$ cat src/rtl/uart_pkg.sv
// Shared UART definitions: line-state encoding, framing constants and counter sizing.
package uart_pkg;

  typedef enum logic [1:0] {IDLE, START, DATA, STOP} uart_state_t;

  localparam int UART_STOP_BITS = 1;

  // Width of a counter that must hold values 0..n-1; never narrower than one bit.
  function automatic int cnt_width(input int n);
    return (n < 2) ? 1 : $clog2(n);
  endfunction

endpackage

$ cat src/rtl/baud_tick_gen.sv
// Bit-period timer: tick pulses for one cycle every CLKS_PER_BIT cycles after clear drops.
module baud_tick_gen
  import uart_pkg::*;
#(
  parameter int CLKS_PER_BIT = 4
) (
  input  logic clk,
  input  logic reset,
  input  logic clear,
  output logic tick
);

  localparam int CW = cnt_width(CLKS_PER_BIT);
  localparam logic [CW-1:0] LAST = CW'(CLKS_PER_BIT - 1);

  logic [CW-1:0] cnt;

  always_ff @(posedge clk or posedge reset) begin
    if (reset) begin
      cnt <= '0;
    end else if (clear || cnt == LAST) begin
      cnt <= '0;
    end else begin
      cnt <= cnt + CW'(1);
    end
  end

  // Suppressed while cleared so an idle transmitter never sees a stray boundary.
  assign tick = !clear && (cnt == LAST);

endmodule

$ cat src/rtl/uart_tx_nbit.sv
// UART transmitter: 1 start bit, N data bits LSB first, stop bit(s), no parity.
module uart_tx_nbit
  import uart_pkg::*;
#(
  parameter int N            = 8,
  parameter int CLKS_PER_BIT = 4
) (
  input  logic         clk,
  input  logic         reset,
  input  logic         load,
  input  logic [N-1:0] data_in,
  output logic         ready,
  output logic         busy,
  output logic         done,
  output logic         tx
);

  localparam int BW = cnt_width(N);

  if (N < 5 || N > 9) begin : g_bad_n
    $error("uart_tx_nbit: N must be in 5..9");
  end
  if (CLKS_PER_BIT < 2) begin : g_bad_cpb
    $error("uart_tx_nbit: CLKS_PER_BIT must be at least 2");
  end

  uart_state_t   state;
  logic [N-1:0]  shift_reg;
  logic [BW-1:0] bit_idx;
  logic          tick;

  // Timer is held at zero while idle, so the start bit always gets a full period.
  baud_tick_gen #(
    .CLKS_PER_BIT(CLKS_PER_BIT)
  ) u_baud (
    .clk  (clk),
    .reset(reset),
    .clear(state == IDLE),
    .tick (tick)
  );

  assign ready = ~busy;

  always_ff @(posedge clk or posedge reset) begin
    if (reset) begin
      state     <= IDLE;
      shift_reg <= '0;
      bit_idx   <= '0;
      tx        <= 1'b1;
      busy      <= 1'b0;
      done      <= 1'b0;
    end else begin
      done <= 1'b0;
      case (state)
        IDLE: begin
          if (load) begin
            shift_reg <= data_in;
            bit_idx   <= '0;
            tx        <= 1'b0;
            busy      <= 1'b1;
            state     <= START;
          end
        end
        START: begin
          if (tick) begin
            tx    <= shift_reg[0];
            state <= DATA;
          end
        end
        DATA: begin
          if (tick) begin
            shift_reg <= shift_reg >> 1;
            if (bit_idx == BW'(N - 1)) begin
              bit_idx <= '0;
              tx      <= 1'b1;
              state   <= STOP;
            end else begin
              bit_idx <= bit_idx + BW'(1);
              tx      <= shift_reg[1];
            end
          end
        end
        STOP: begin
          if (tick) begin
            if (bit_idx == BW'(UART_STOP_BITS - 1)) begin
              bit_idx <= '0;
              busy    <= 1'b0;
              done    <= 1'b1;
              state   <= IDLE;
            end else begin
              bit_idx <= bit_idx + BW'(1);
            end
          end
        end
        default: state <= IDLE;
      endcase
    end
  end

endmodule

$ cat config.mk
export PLATFORM = ihp-sg13g2
export DESIGN_NAME = uart_tx_nbit
export DESIGN_NICKNAME = d
export VERILOG_FILES = /design/src/rtl/uart_pkg.sv /design/src/rtl/baud_tick_gen.sv /design/src/rtl/uart_tx_nbit.sv
export SDC_FILE = /design/constraint.sdc
export NUM_CORES = 1
export LEC_CHECK = 0
export BUFFER_PORTS_ARGS = -buffer_cell sg13g2_buf_2
export CAP_MARGIN = 10
export CORE_AREA = 20 20 83 86
export CTS_BUF_LIST = sg13g2_buf_4 sg13g2_buf_8 sg13g2_buf_16
export CTS_CLUSTER_SIZE = 5
export DETAILED_ROUTE_END_ITERATION = 7
export DIE_AREA = 0 0 103 106
export PLACE_DENSITY = 0.68
export SYNTH_ARGS = -nofsm -noshare
export SYNTH_HDL_FRONTEND = slang
export SYNTH_HIERARCHICAL = 1
export SYNTH_SLANG_ARGS = --single-unit
$ cat constraint.sdc
create_clock -name clk -period 1.01 [get_ports clk]
set_input_delay 0 -clock clk [delete_from_list [all_inputs] [get_ports clk]]
set_output_delay 0 -clock clk [all_outputs]
set_load 0.03 [all_outputs]
Yosys cells after proc, flatten, opt, wreduce, memory -nomap -nowiden

Cells that the tools add are included.

Add/sub/neg operators: 2
Bitwise gates (word level): 1
Multiplexer cells: 29
Reduce and logical (&&, ||, !) cells: 14
Equality and inequality tests: 11

Operator list:

| kind                                                                  | count |
|---|---|
| 8-bit two-way mux                                                     | 2 |
| 8-bit one-hot mux with 2 select lines                                 | 1 |
| 3-bit two-way mux                                                     | 5 |
| 2-bit two-way mux                                                     | 7 |
| 2-bit != test, second input constant                                  | 6 |
| 4-bit AND reduction                                                   | 3 |
| 1-bit two-way mux                                                     | 10 |
| 3-bit one-hot mux with 3 select lines                                 | 1 |
| 2-bit one-hot mux with 4 select lines                                 | 1 |
| 2-bit equality test, second input constant                            | 3 |
| 6-bit AND reduction                                                   | 1 |
| 3-bit nonzero test                                                    | 2 |
| 2-bit nonzero test                                                    | 2 |
| 3-bit by 1-bit adder with 3-bit output, second input constant         | 1 |
| 3-bit equality test, second input constant                            | 1 |
| 3-bit logical NOT                                                     | 1 |
| 1-bit one-hot mux with 3 select lines                                 | 1 |
| 3-bit AND reduction                                                   | 1 |
| 2-bit by 1-bit adder with 2-bit output, second input constant         | 1 |
| 2-bit by 1-bit equality test with 1-bit output, second input constant | 1 |
| 2-bit logical NOT                                                     | 1 |
| 1-bit one-hot mux with 2 select lines                                 | 1 |
| 1-bit logical AND                                                     | 1 |
| 1-bit logical NOT                                                     | 1 |
| 2 further kinds                                                       | 2 |

Output and inout bits: 4
Input bits: 11
Word-level logic and storage cells: 64
Bits in registers: 18

Logic depth before layout (Yosys ltp)

Gate-level depths: netlist of run 1.

Depth in word-level cells: 5
Gate-level depth with buffers: 7
Gate-level depth less buffers: 6

Hierarchy

The synthesis of run 1 kept the hierarchy.

Modules (own cells, without submodules):

| module        | instances | seq. area each (um^2) | area an instance (um^2) | cells each |
|---|---|---|---|---|
| uart_tx_nbit  | 1         | 783.8                 | 1,567.6                 | 84 |
| baud_tick_gen | 1         | 98.0                  | 147.0                   | 8 |

Worst setup path after synthesis of run 1

OpenSTA, ideal clock, no wires.

Path kind: register to register
Start point: register state[1]
End point: register shift_reg[1]
Cell stages (with the launch flop): 8
Library setup time: 118 ps
Setup slack: -53 ps
Clock period less this slack: 1,063 ps
Path buffers: 1
Data required time: 892 ps
Data arrival time: 945 ps
Cells stage by stage: dfrbpq_1 buf_8 nor2_1 nor2_1 nand2_1 o21ai_1 nand2_2 mux2_1

Longest elaborated chain between the ends: 5
Elaborated cells between the ends (all ways): 9
Those cells by class: 3 x eq/ne; 1 x mux; 5 x reduce/logical

Ends and longest elaborated chain:

| what                          | line                | RTL |
|---|---|---|
| start: declaration            | uart_tx_nbit.sv:27  | `uart_state_t state;` |
| start signal: assignment      | uart_tx_nbit.sv:46  | `state <= IDLE;` |
| start signal: assignment      | uart_tx_nbit.sv:61  | `state <= START;` |
| start signal: assignment      | uart_tx_nbit.sv:67  | `state <= DATA;` |
| 2-bit logical NOT             | uart_tx_nbit.sv:38  | `.clear(state == IDLE),` |
| 1-bit logical NOT             | baud_tick_gen.sv:29 | `assign tick = !clear && (cnt == LAST);` |
| 1-bit logical AND             | baud_tick_gen.sv:29 |  |
| net tick                      | uart_tx_nbit.sv:30  | `logic tick;` |
| 2-bit != test (no line)       | -                   |  |
| 3-bit AND reduction (no line) | -                   |  |
| end signal: assignment        | uart_tx_nbit.sv:57  | `shift_reg <= data_in;` |
| end signal: assignment        | uart_tx_nbit.sv:72  | `shift_reg <= shift_reg >> 1;` |
| end: declaration              | uart_tx_nbit.sv:28  | `logic [N-1:0] shift_reg;` |

The timed path passes the listed nets, and every way through them passes these cells.
A chain may end at the register's enable or synchronous reset.

Worst setup path after layout of run 1

Start point: register state[1]
End point: register tx

Longest elaborated chain between the ends: 5
Elaborated cells between the ends (all ways): 11
Those cells by class: 5 x eq/ne; 1 x mux; 5 x reduce/logical

Ends and longest elaborated chain:

| what                              | line                | RTL |
|---|---|---|
| 2-bit logical NOT (*)             | uart_tx_nbit.sv:38  |  |
| 1-bit logical NOT (*)             | baud_tick_gen.sv:29 |  |
| 1-bit logical AND (*)             | baud_tick_gen.sv:29 |  |
| net tick                          | uart_tx_nbit.sv:30  |  |
| 2-bit != test (no line)           | -                   |  |
| 4-bit AND reduction (no line) (*) | -                   |  |
| end signal: assignment            | uart_tx_nbit.sv:66  | `tx <= shift_reg[0];` |
| end signal: assignment            | uart_tx_nbit.sv:79  | `tx <= shift_reg[1];` |
| end: declaration                  | uart_tx_nbit.sv:15  | `output logic tx` |

Mark *: on every way through the listed nets, which the timed path passes. The rest lies on a longest branch.

==> results.ini, run 1 <==
[status]
status = finished clean

[grt]
grt_util_all_layers = 0.0404
grt_max_degree = 9
first_global_vias = 776
overflow = 0
grt_pass1_wl_mm = 4.64
antenna_found_initial = 0

[logic_synthesis]
syn_inst = 92
synth_area_leader_cell = dfrbpq_1
synth_fp_nets = 103
avgSynthCellArea_um2 = 18.6
yosys_warnings = 4
ys_seq_area_frac = 0.514
synth_comb_area_leader = multiplexers
ys_ff_latch = 18
synthTopCellsByArea = dfrbpq_1, mux2_1, o21ai_1
synth_compound_area_frac = 0.0931
netlist.area_leader.share = 0.514
syn_area_mm2 = 0.00171
yosysUniqueCellTypes = 21
yosys.area_share.simple = 0.143
synthMuxAreaShare = 0.159
synth_xor_xnor_area_share = 0.0254

[clocking]
cts_buffers = 5
root_buffer = buf_4
htree_levels = 2
clk_path_buf_depth = 2
insertion_delay_ns = 0.19
cts_tree = built
cts_num_sinks = 18
cts_hold_buffers = 0
clkTransAtPathRegs_ns = 0.04

[die]
io_pins = 15
die_y_um = 106
rows = 16
die-area_mm2 = 0.0109
core_mm2 = 0.00377
num_tap_cells = 0
fp.dieW_um = 103
start_util = 0.454

[setup_path]
crit_buf_inv = 1
cpMaxStageDelayCell = dfrbpq_1
crit_family = simple AND/OR/NAND/NOR gates
crit_path_end_kind = flip-flop
crit_path_max_fanout = 3
cp.arrival_ns = 1.02
cpPeakStageDelay_ns = 0.18
cp.required_ns = 1.08
crit_path_start_kind = flip-flop
crit_chain = nor2_1, nor2_2, buf_1, nand2_2, nand2_1, o21ai_1, mux2_1
worstSetupPathType = flip-flop to flip-flop

[sta]
drv_slew = 0
fin_crit_ns = 0.947
finalCritPeriodShare = 0.937
finalSetupViolCount = 0
grt_setup_unrepaired = no
drv_fanout = 0
skew_ns = 0.00664
hold_viol = 0
finalSetupTns_ns = 0
max_freq_ghz = 1.06
slew_headroom = 0.907
worst_slew_pin_slew_ns = 0.233

[power]
power_switching_mw = 0.774
leakage_nw = 121
ir_worst_vdd_mv = 10.3
pwr-share-seq = 0.544
power_density_mw_per_mm2 = 1440
p_int_mw = 2.10
comb_power_share = 0.331
swShare = 0.269
power.total_mw = 2.88
clock_power_share = 0.125

[drt]
avgViaCountPerCell = 5.85
wl_per_cell_um = 22.3
initialDrtViolationCount = 55
wl_mm = 2.76
metal4_wirelength_um = 41
wl_metal3_mm = 1.16
drtPass1Iterations = 3
postRouteAntennaNets = 0
drc = 0
vias = 725
wl_metal2_mm = 1.56

[final_layout]
area_growth_pct = 16.8
final_nets = 135
drive_gt1_frac = 0.258
final_common_cell = buf_2
largest_reg_flops = 8
diodes = 0
final_cell_mix = buf_2, dfrbpq_1, mux2_1, inv_1, nor2_1

[run]
drv_cap = 0

[worst_hold_path]
hold_path.class = primary input to asynchronous set/reset pin

[placement]
port_buffers = 14
gp_congestion = 0.470
place_hpwl_mm = 2.14

## power by group through the flow
| stage | Combinational [mW] | Clock, mW | Sequential [mW] |
|---|---|---|---|
| global route | 1.05 | 0.403 | 1.60 |
| finish | 0.953 | 0.359 | 1.56 |
| detailed placement | 0.899 | 0 | 1.57 |
| floorplan | 0.724 | 0 | 1.56 |
| global placement | 0.876 | 0 | 1.56 |
| CTS | 0.906 | 0.373 | 1.56 |
## final timing paths
| check | startpoint | slack (ns) | cells past startpoint | end |
|---|---|---|---|---|
| max reg2reg | state[1]$_DFFE_PP0P_ | 0.06 | 7 | tx$_DFFE_PP1P_ |
| min in group clk | data_in[7] | 0.03 | 3 | shift_reg[7]$_DFFE_PP0P_ |
| max | state[1]$_DFFE_PP0P_ | 0.06 | 7 | tx$_DFFE_PP1P_ |
| min reg2reg | u_baud/cnt[0]$_DFF_PP0_ | 0.27 | 1 | u_baud/cnt[0]$_DFF_PP0_ |
| min | reset | 0.03 | 2 | u_baud/cnt[0]$_DFF_PP0_ |
| max in group asynchronous | reset | 0.68 | 3 | shift_reg[1]$_DFFE_PP0P_ |
## per-layer routing
layer   up-vias  part of all wire  GRT usage
Metal1      393                 -          -
Metal2      325              0.57      0.112
Metal3        7              0.42     0.0579
Metal4        0             0.015          0
Metal5        -                 0          0
## stage by stage
| stage | hold WS, ns | area, um^2 | instances | setup slack, ns | util |
|---|---|---|---|---|---|
| final | 0.0295 | 2000 | 124 | 0.0631 | 0.531 |
| after global placement | 0.223 | 1870 | 115 | 0.0798 | 0.497 |
| after global routing | 0.0262 | 2000 | 124 | 0.00137 | 0.531 |
| after CTS | 0.0261 | 1960 | 122 | 0.0328 | 0.519 |
| after detailed placement | 0.226 | 1870 | 115 | 0.0606 | 0.497 |
| after floorplan | 0.148 | 1720 | 92 | 0.0276 | - |
## Yosys cell counts
cell type and instances:
nand2_2 2, mux2_1 15, nand2_1 4, a21oi_1 3, nand3_1 4, nor4_2 1
nor2b_1 1, nand2b_1 2, and2_1 2, inv_2 1, xnor2_1 1, nor2_1 11
nand4_1 1, o21ai_1 9, xor2_1 2, a221oi_1 2, dfrbpq_1 18, inv_1 8
a22oi_1 2, buf_8 2, buf_4 1
## what timing repair did
item                                    in CTS  in global routing
endpoints found under the setup margin       0                 10
setup buffers                                0                  2
gates resized for setup                      0                  6
## worst reg2reg max path: stages (launching register included)
cell and delay, ns:
dfrbpq_1 0.18, nor2_1 0.11, nor2_2 0.06, buf_1 0.08, nand2_2 0.05, nand2_1 0.06, o21ai_1 0.11, mux2_1 0.18
## cells by family (layout without fill, tap and decap cells)
family / count (synthesis) / count (layout)
compound gates: 16 / 16
xor+xnor: 3 / 3
buf+inv: 12 / 44
flops: 18 / 18
mux: 15 / 15
simple gates: 28 / 28
## final cells by class
type	count	area, um^2
Clock buffer	5	72.6
Clock inverter	2	10.9
Fill cell	216	1770
Inverter	9	50.8
Multi-Input combinational cell	62	724
Sequential cell	18	885
Timing Repair Buffer	28	259
No activity file was read; power rests on OpenSTA's default activity.
==> run 2: changes to the inputs <==
--- a/config.mk
+++ b/config.mk
@@ -12,8 +12,8 @@
 export CTS_CLUSTER_SIZE = 5
 export DETAILED_ROUTE_END_ITERATION = 7
 export DIE_AREA = 0 0 103 106
-export PLACE_DENSITY = 0.68
+export PLACE_DENSITY = 0.66
+export SLEW_MARGIN = 20
 export SYNTH_ARGS = -nofsm -noshare
 export SYNTH_HDL_FRONTEND = slang
-export SYNTH_HIERARCHICAL = 1
 export SYNTH_SLANG_ARGS = --single-unit
==> results.ini, run 2 <==
[grt]
gr-usage-metal4 = 0
grt_use_metal2 = 0.0915
grt_pass1_wl_mm = 4.26
antenna_found_initial = 0
first_global_vias = 741
grt_max_degree = 9
overflow = 0
top_usage_layer = Metal2
grt_util_all_layers = 0.0369
gr-usage-metal3 = 0.0606

[logic_synthesis]
synth_compound_area_frac = 0.0790
ys_ff_latch = 18
synthTopCellsByCount = dfrbpq_1, mux2_1, nor2_1
synthTopCellsByArea = dfrbpq_1, mux2_1, nor2_1
synth_area_leader_cell = dfrbpq_1
yosysMostFrequentCell = dfrbpq_1
syn_area_mm2 = 0.00165
avgSynthCellArea_um2 = 19.0
yosysUniqueCellTypes = 23
yosys.area_share.simple = 0.164
netlist.area_leader.share = 0.534
synthMuxAreaShare = 0.165
yosys_warnings = 1
syn_inst = 87
synth_xor_xnor_area_share = 0.0176
synth_fp_nets = 98
synth_ff_type = dfrbpq_1
ys_seq_area_frac = 0.534
synth_comb_area_leader = multiplexers

[die]
core_mm2 = 0.00377
start_util = 0.438
num_tap_cells = 0
fp.dieW_um = 103
rows = 16
die-area_mm2 = 0.0109
die_y_um = 106
io_pins = 15

[sta]
max_freq_ghz = 1.08
worst_slack_ns = 0.0836
finalCritPeriodShare = 0.917
whs_ns = 0.0384
drv_slew = 0
skew_ns = 0.00347
fin_crit_ns = 0.926
worst_slew_pin_slew_ns = 0.232
slew_headroom = 0.907
grt_setup_unrepaired = no
finalSetupViolCount = 0
hold_viol = 0
finalSetupTns_ns = 0
drv_fanout = 0

[power]
power.total_mw = 2.78
ir_worst_vdd_mv = 11.6
power_density_mw_per_mm2 = 1450
leakage_nw = 124

[placement]
gp_congestion = 0.477
pre_cts_slack_ns = 0.0889
place_hpwl_mm = 2.05
dpl.cell_count = 107
postPlaceCellArea_mm2 = 0.00182
port_buffers = 14

[drt]
vias = 667
drtPass1Iterations = 2
postRouteAntennaNets = 0
drc = 0
initialDrtViolationCount = 24
wl_per_cell_um = 22.7
wl_mm = 2.59
avgViaCountPerCell = 5.85

[setup_path]
cp.arrival_ns = 0.99
crit_path_max_fanout = 8
crit_path_start_kind = flip-flop
crit_path_end_kind = flip-flop
r2r-start = state[1]$_DFFE_PP0P_
crit_start = state[1]$_DFFE_PP0P_
cp.required_ns = 1.07
worstSetupPathType = flip-flop to flip-flop

[clocking]
clkTransAtPathRegs_ns = 0.04
cts_buffers = 5
insertion_delay_ns = 0.18
cts_num_sinks = 18
root_buffer = buf_4
htree_levels = 2
cts_hold_buffers = 0
cts_tree = built
clk_path_buf_depth = 2

[worst_hold_path]
hold_path.class = primary input to flip-flop
hp-start = data_in[7]

[final_layout]
layout.cells.non_filler = 114
diodes = 0
final_cell_mix = dfrbpq_1, mux2_1, buf_2, nor2_1
largest_reg_flops = 8
final_nets = 125
drive_gt1_frac = 0.202
final_common_cell = dfrbpq_1
design_area_mm2 = 0.00192
fin_util = 0.508
area_growth_pct = 16.0

[status]
status = finished clean

[run]
drv_cap = 0

run 2: per-layer routing:
layer   vias up  wire length [um]
Metal5        -                 0
Metal4        0                33
Metal3        6              1180
Metal2      288              1380
Metal1      373                 -
run 2: logic make-up after synthesis:
logic type / after synthesis
DFF: 18
buffers and inverters: 8
xor gates and xnor gates: 2
AOI/OAI and AO/OA: 13
muxes: 15
and+or+nand+nor: 31
run 2: cell type report:
cell class                 instances  area [um^2]
clock inverter                     2         10.9
inverter                           5         27.2
sequential                        18          882
multi-input combinational         61          713
clock buffer                       5         72.6
fill                             228         1860
timing repair buffer              23          210
run 2: path summary, 6_finish.rpt:
| path | end | slack [ns] | cells after the start |
|---|---|---|---|
| min in group asynchronous | state[0]$_DFFE_PP0P_ | 0.07 | 2 |
| max | shift_reg[1]$_DFFE_PP0P_ | 0.08 | 4 |
| min reg2reg | shift_reg[7]$_DFFE_PP0P_ | 0.31 | 2 |
| max in group asynchronous | done$_DFF_PP0_ | 0.64 | 3 |
| min | shift_reg[7]$_DFFE_PP0P_ | 0.04 | 3 |
| max reg2reg | shift_reg[1]$_DFFE_PP0P_ | 0.08 | 4 |
run 2: where the power goes:
part | switching [mW] | internal (mW) | total, mW
Combinational | 0.412 | 0.483 | 0.895
Clock | 0.150 | 0.187 | 0.337
Sequential | 0.149 | 1.40 | 1.55
run 2: timing repair:
action                                  in CTS  in global routing
endpoints found under the setup margin       0                  2
setup buffers                                0                  0
resized for setup                            0                  1
run 2: critical path, cell delays in order (launching register included):
cell and delay (ns):
dfrbpq_1 0.21, nand2b_1 0.15, a21oi_2 0.10, buf_2 0.16, mux2_1 0.18
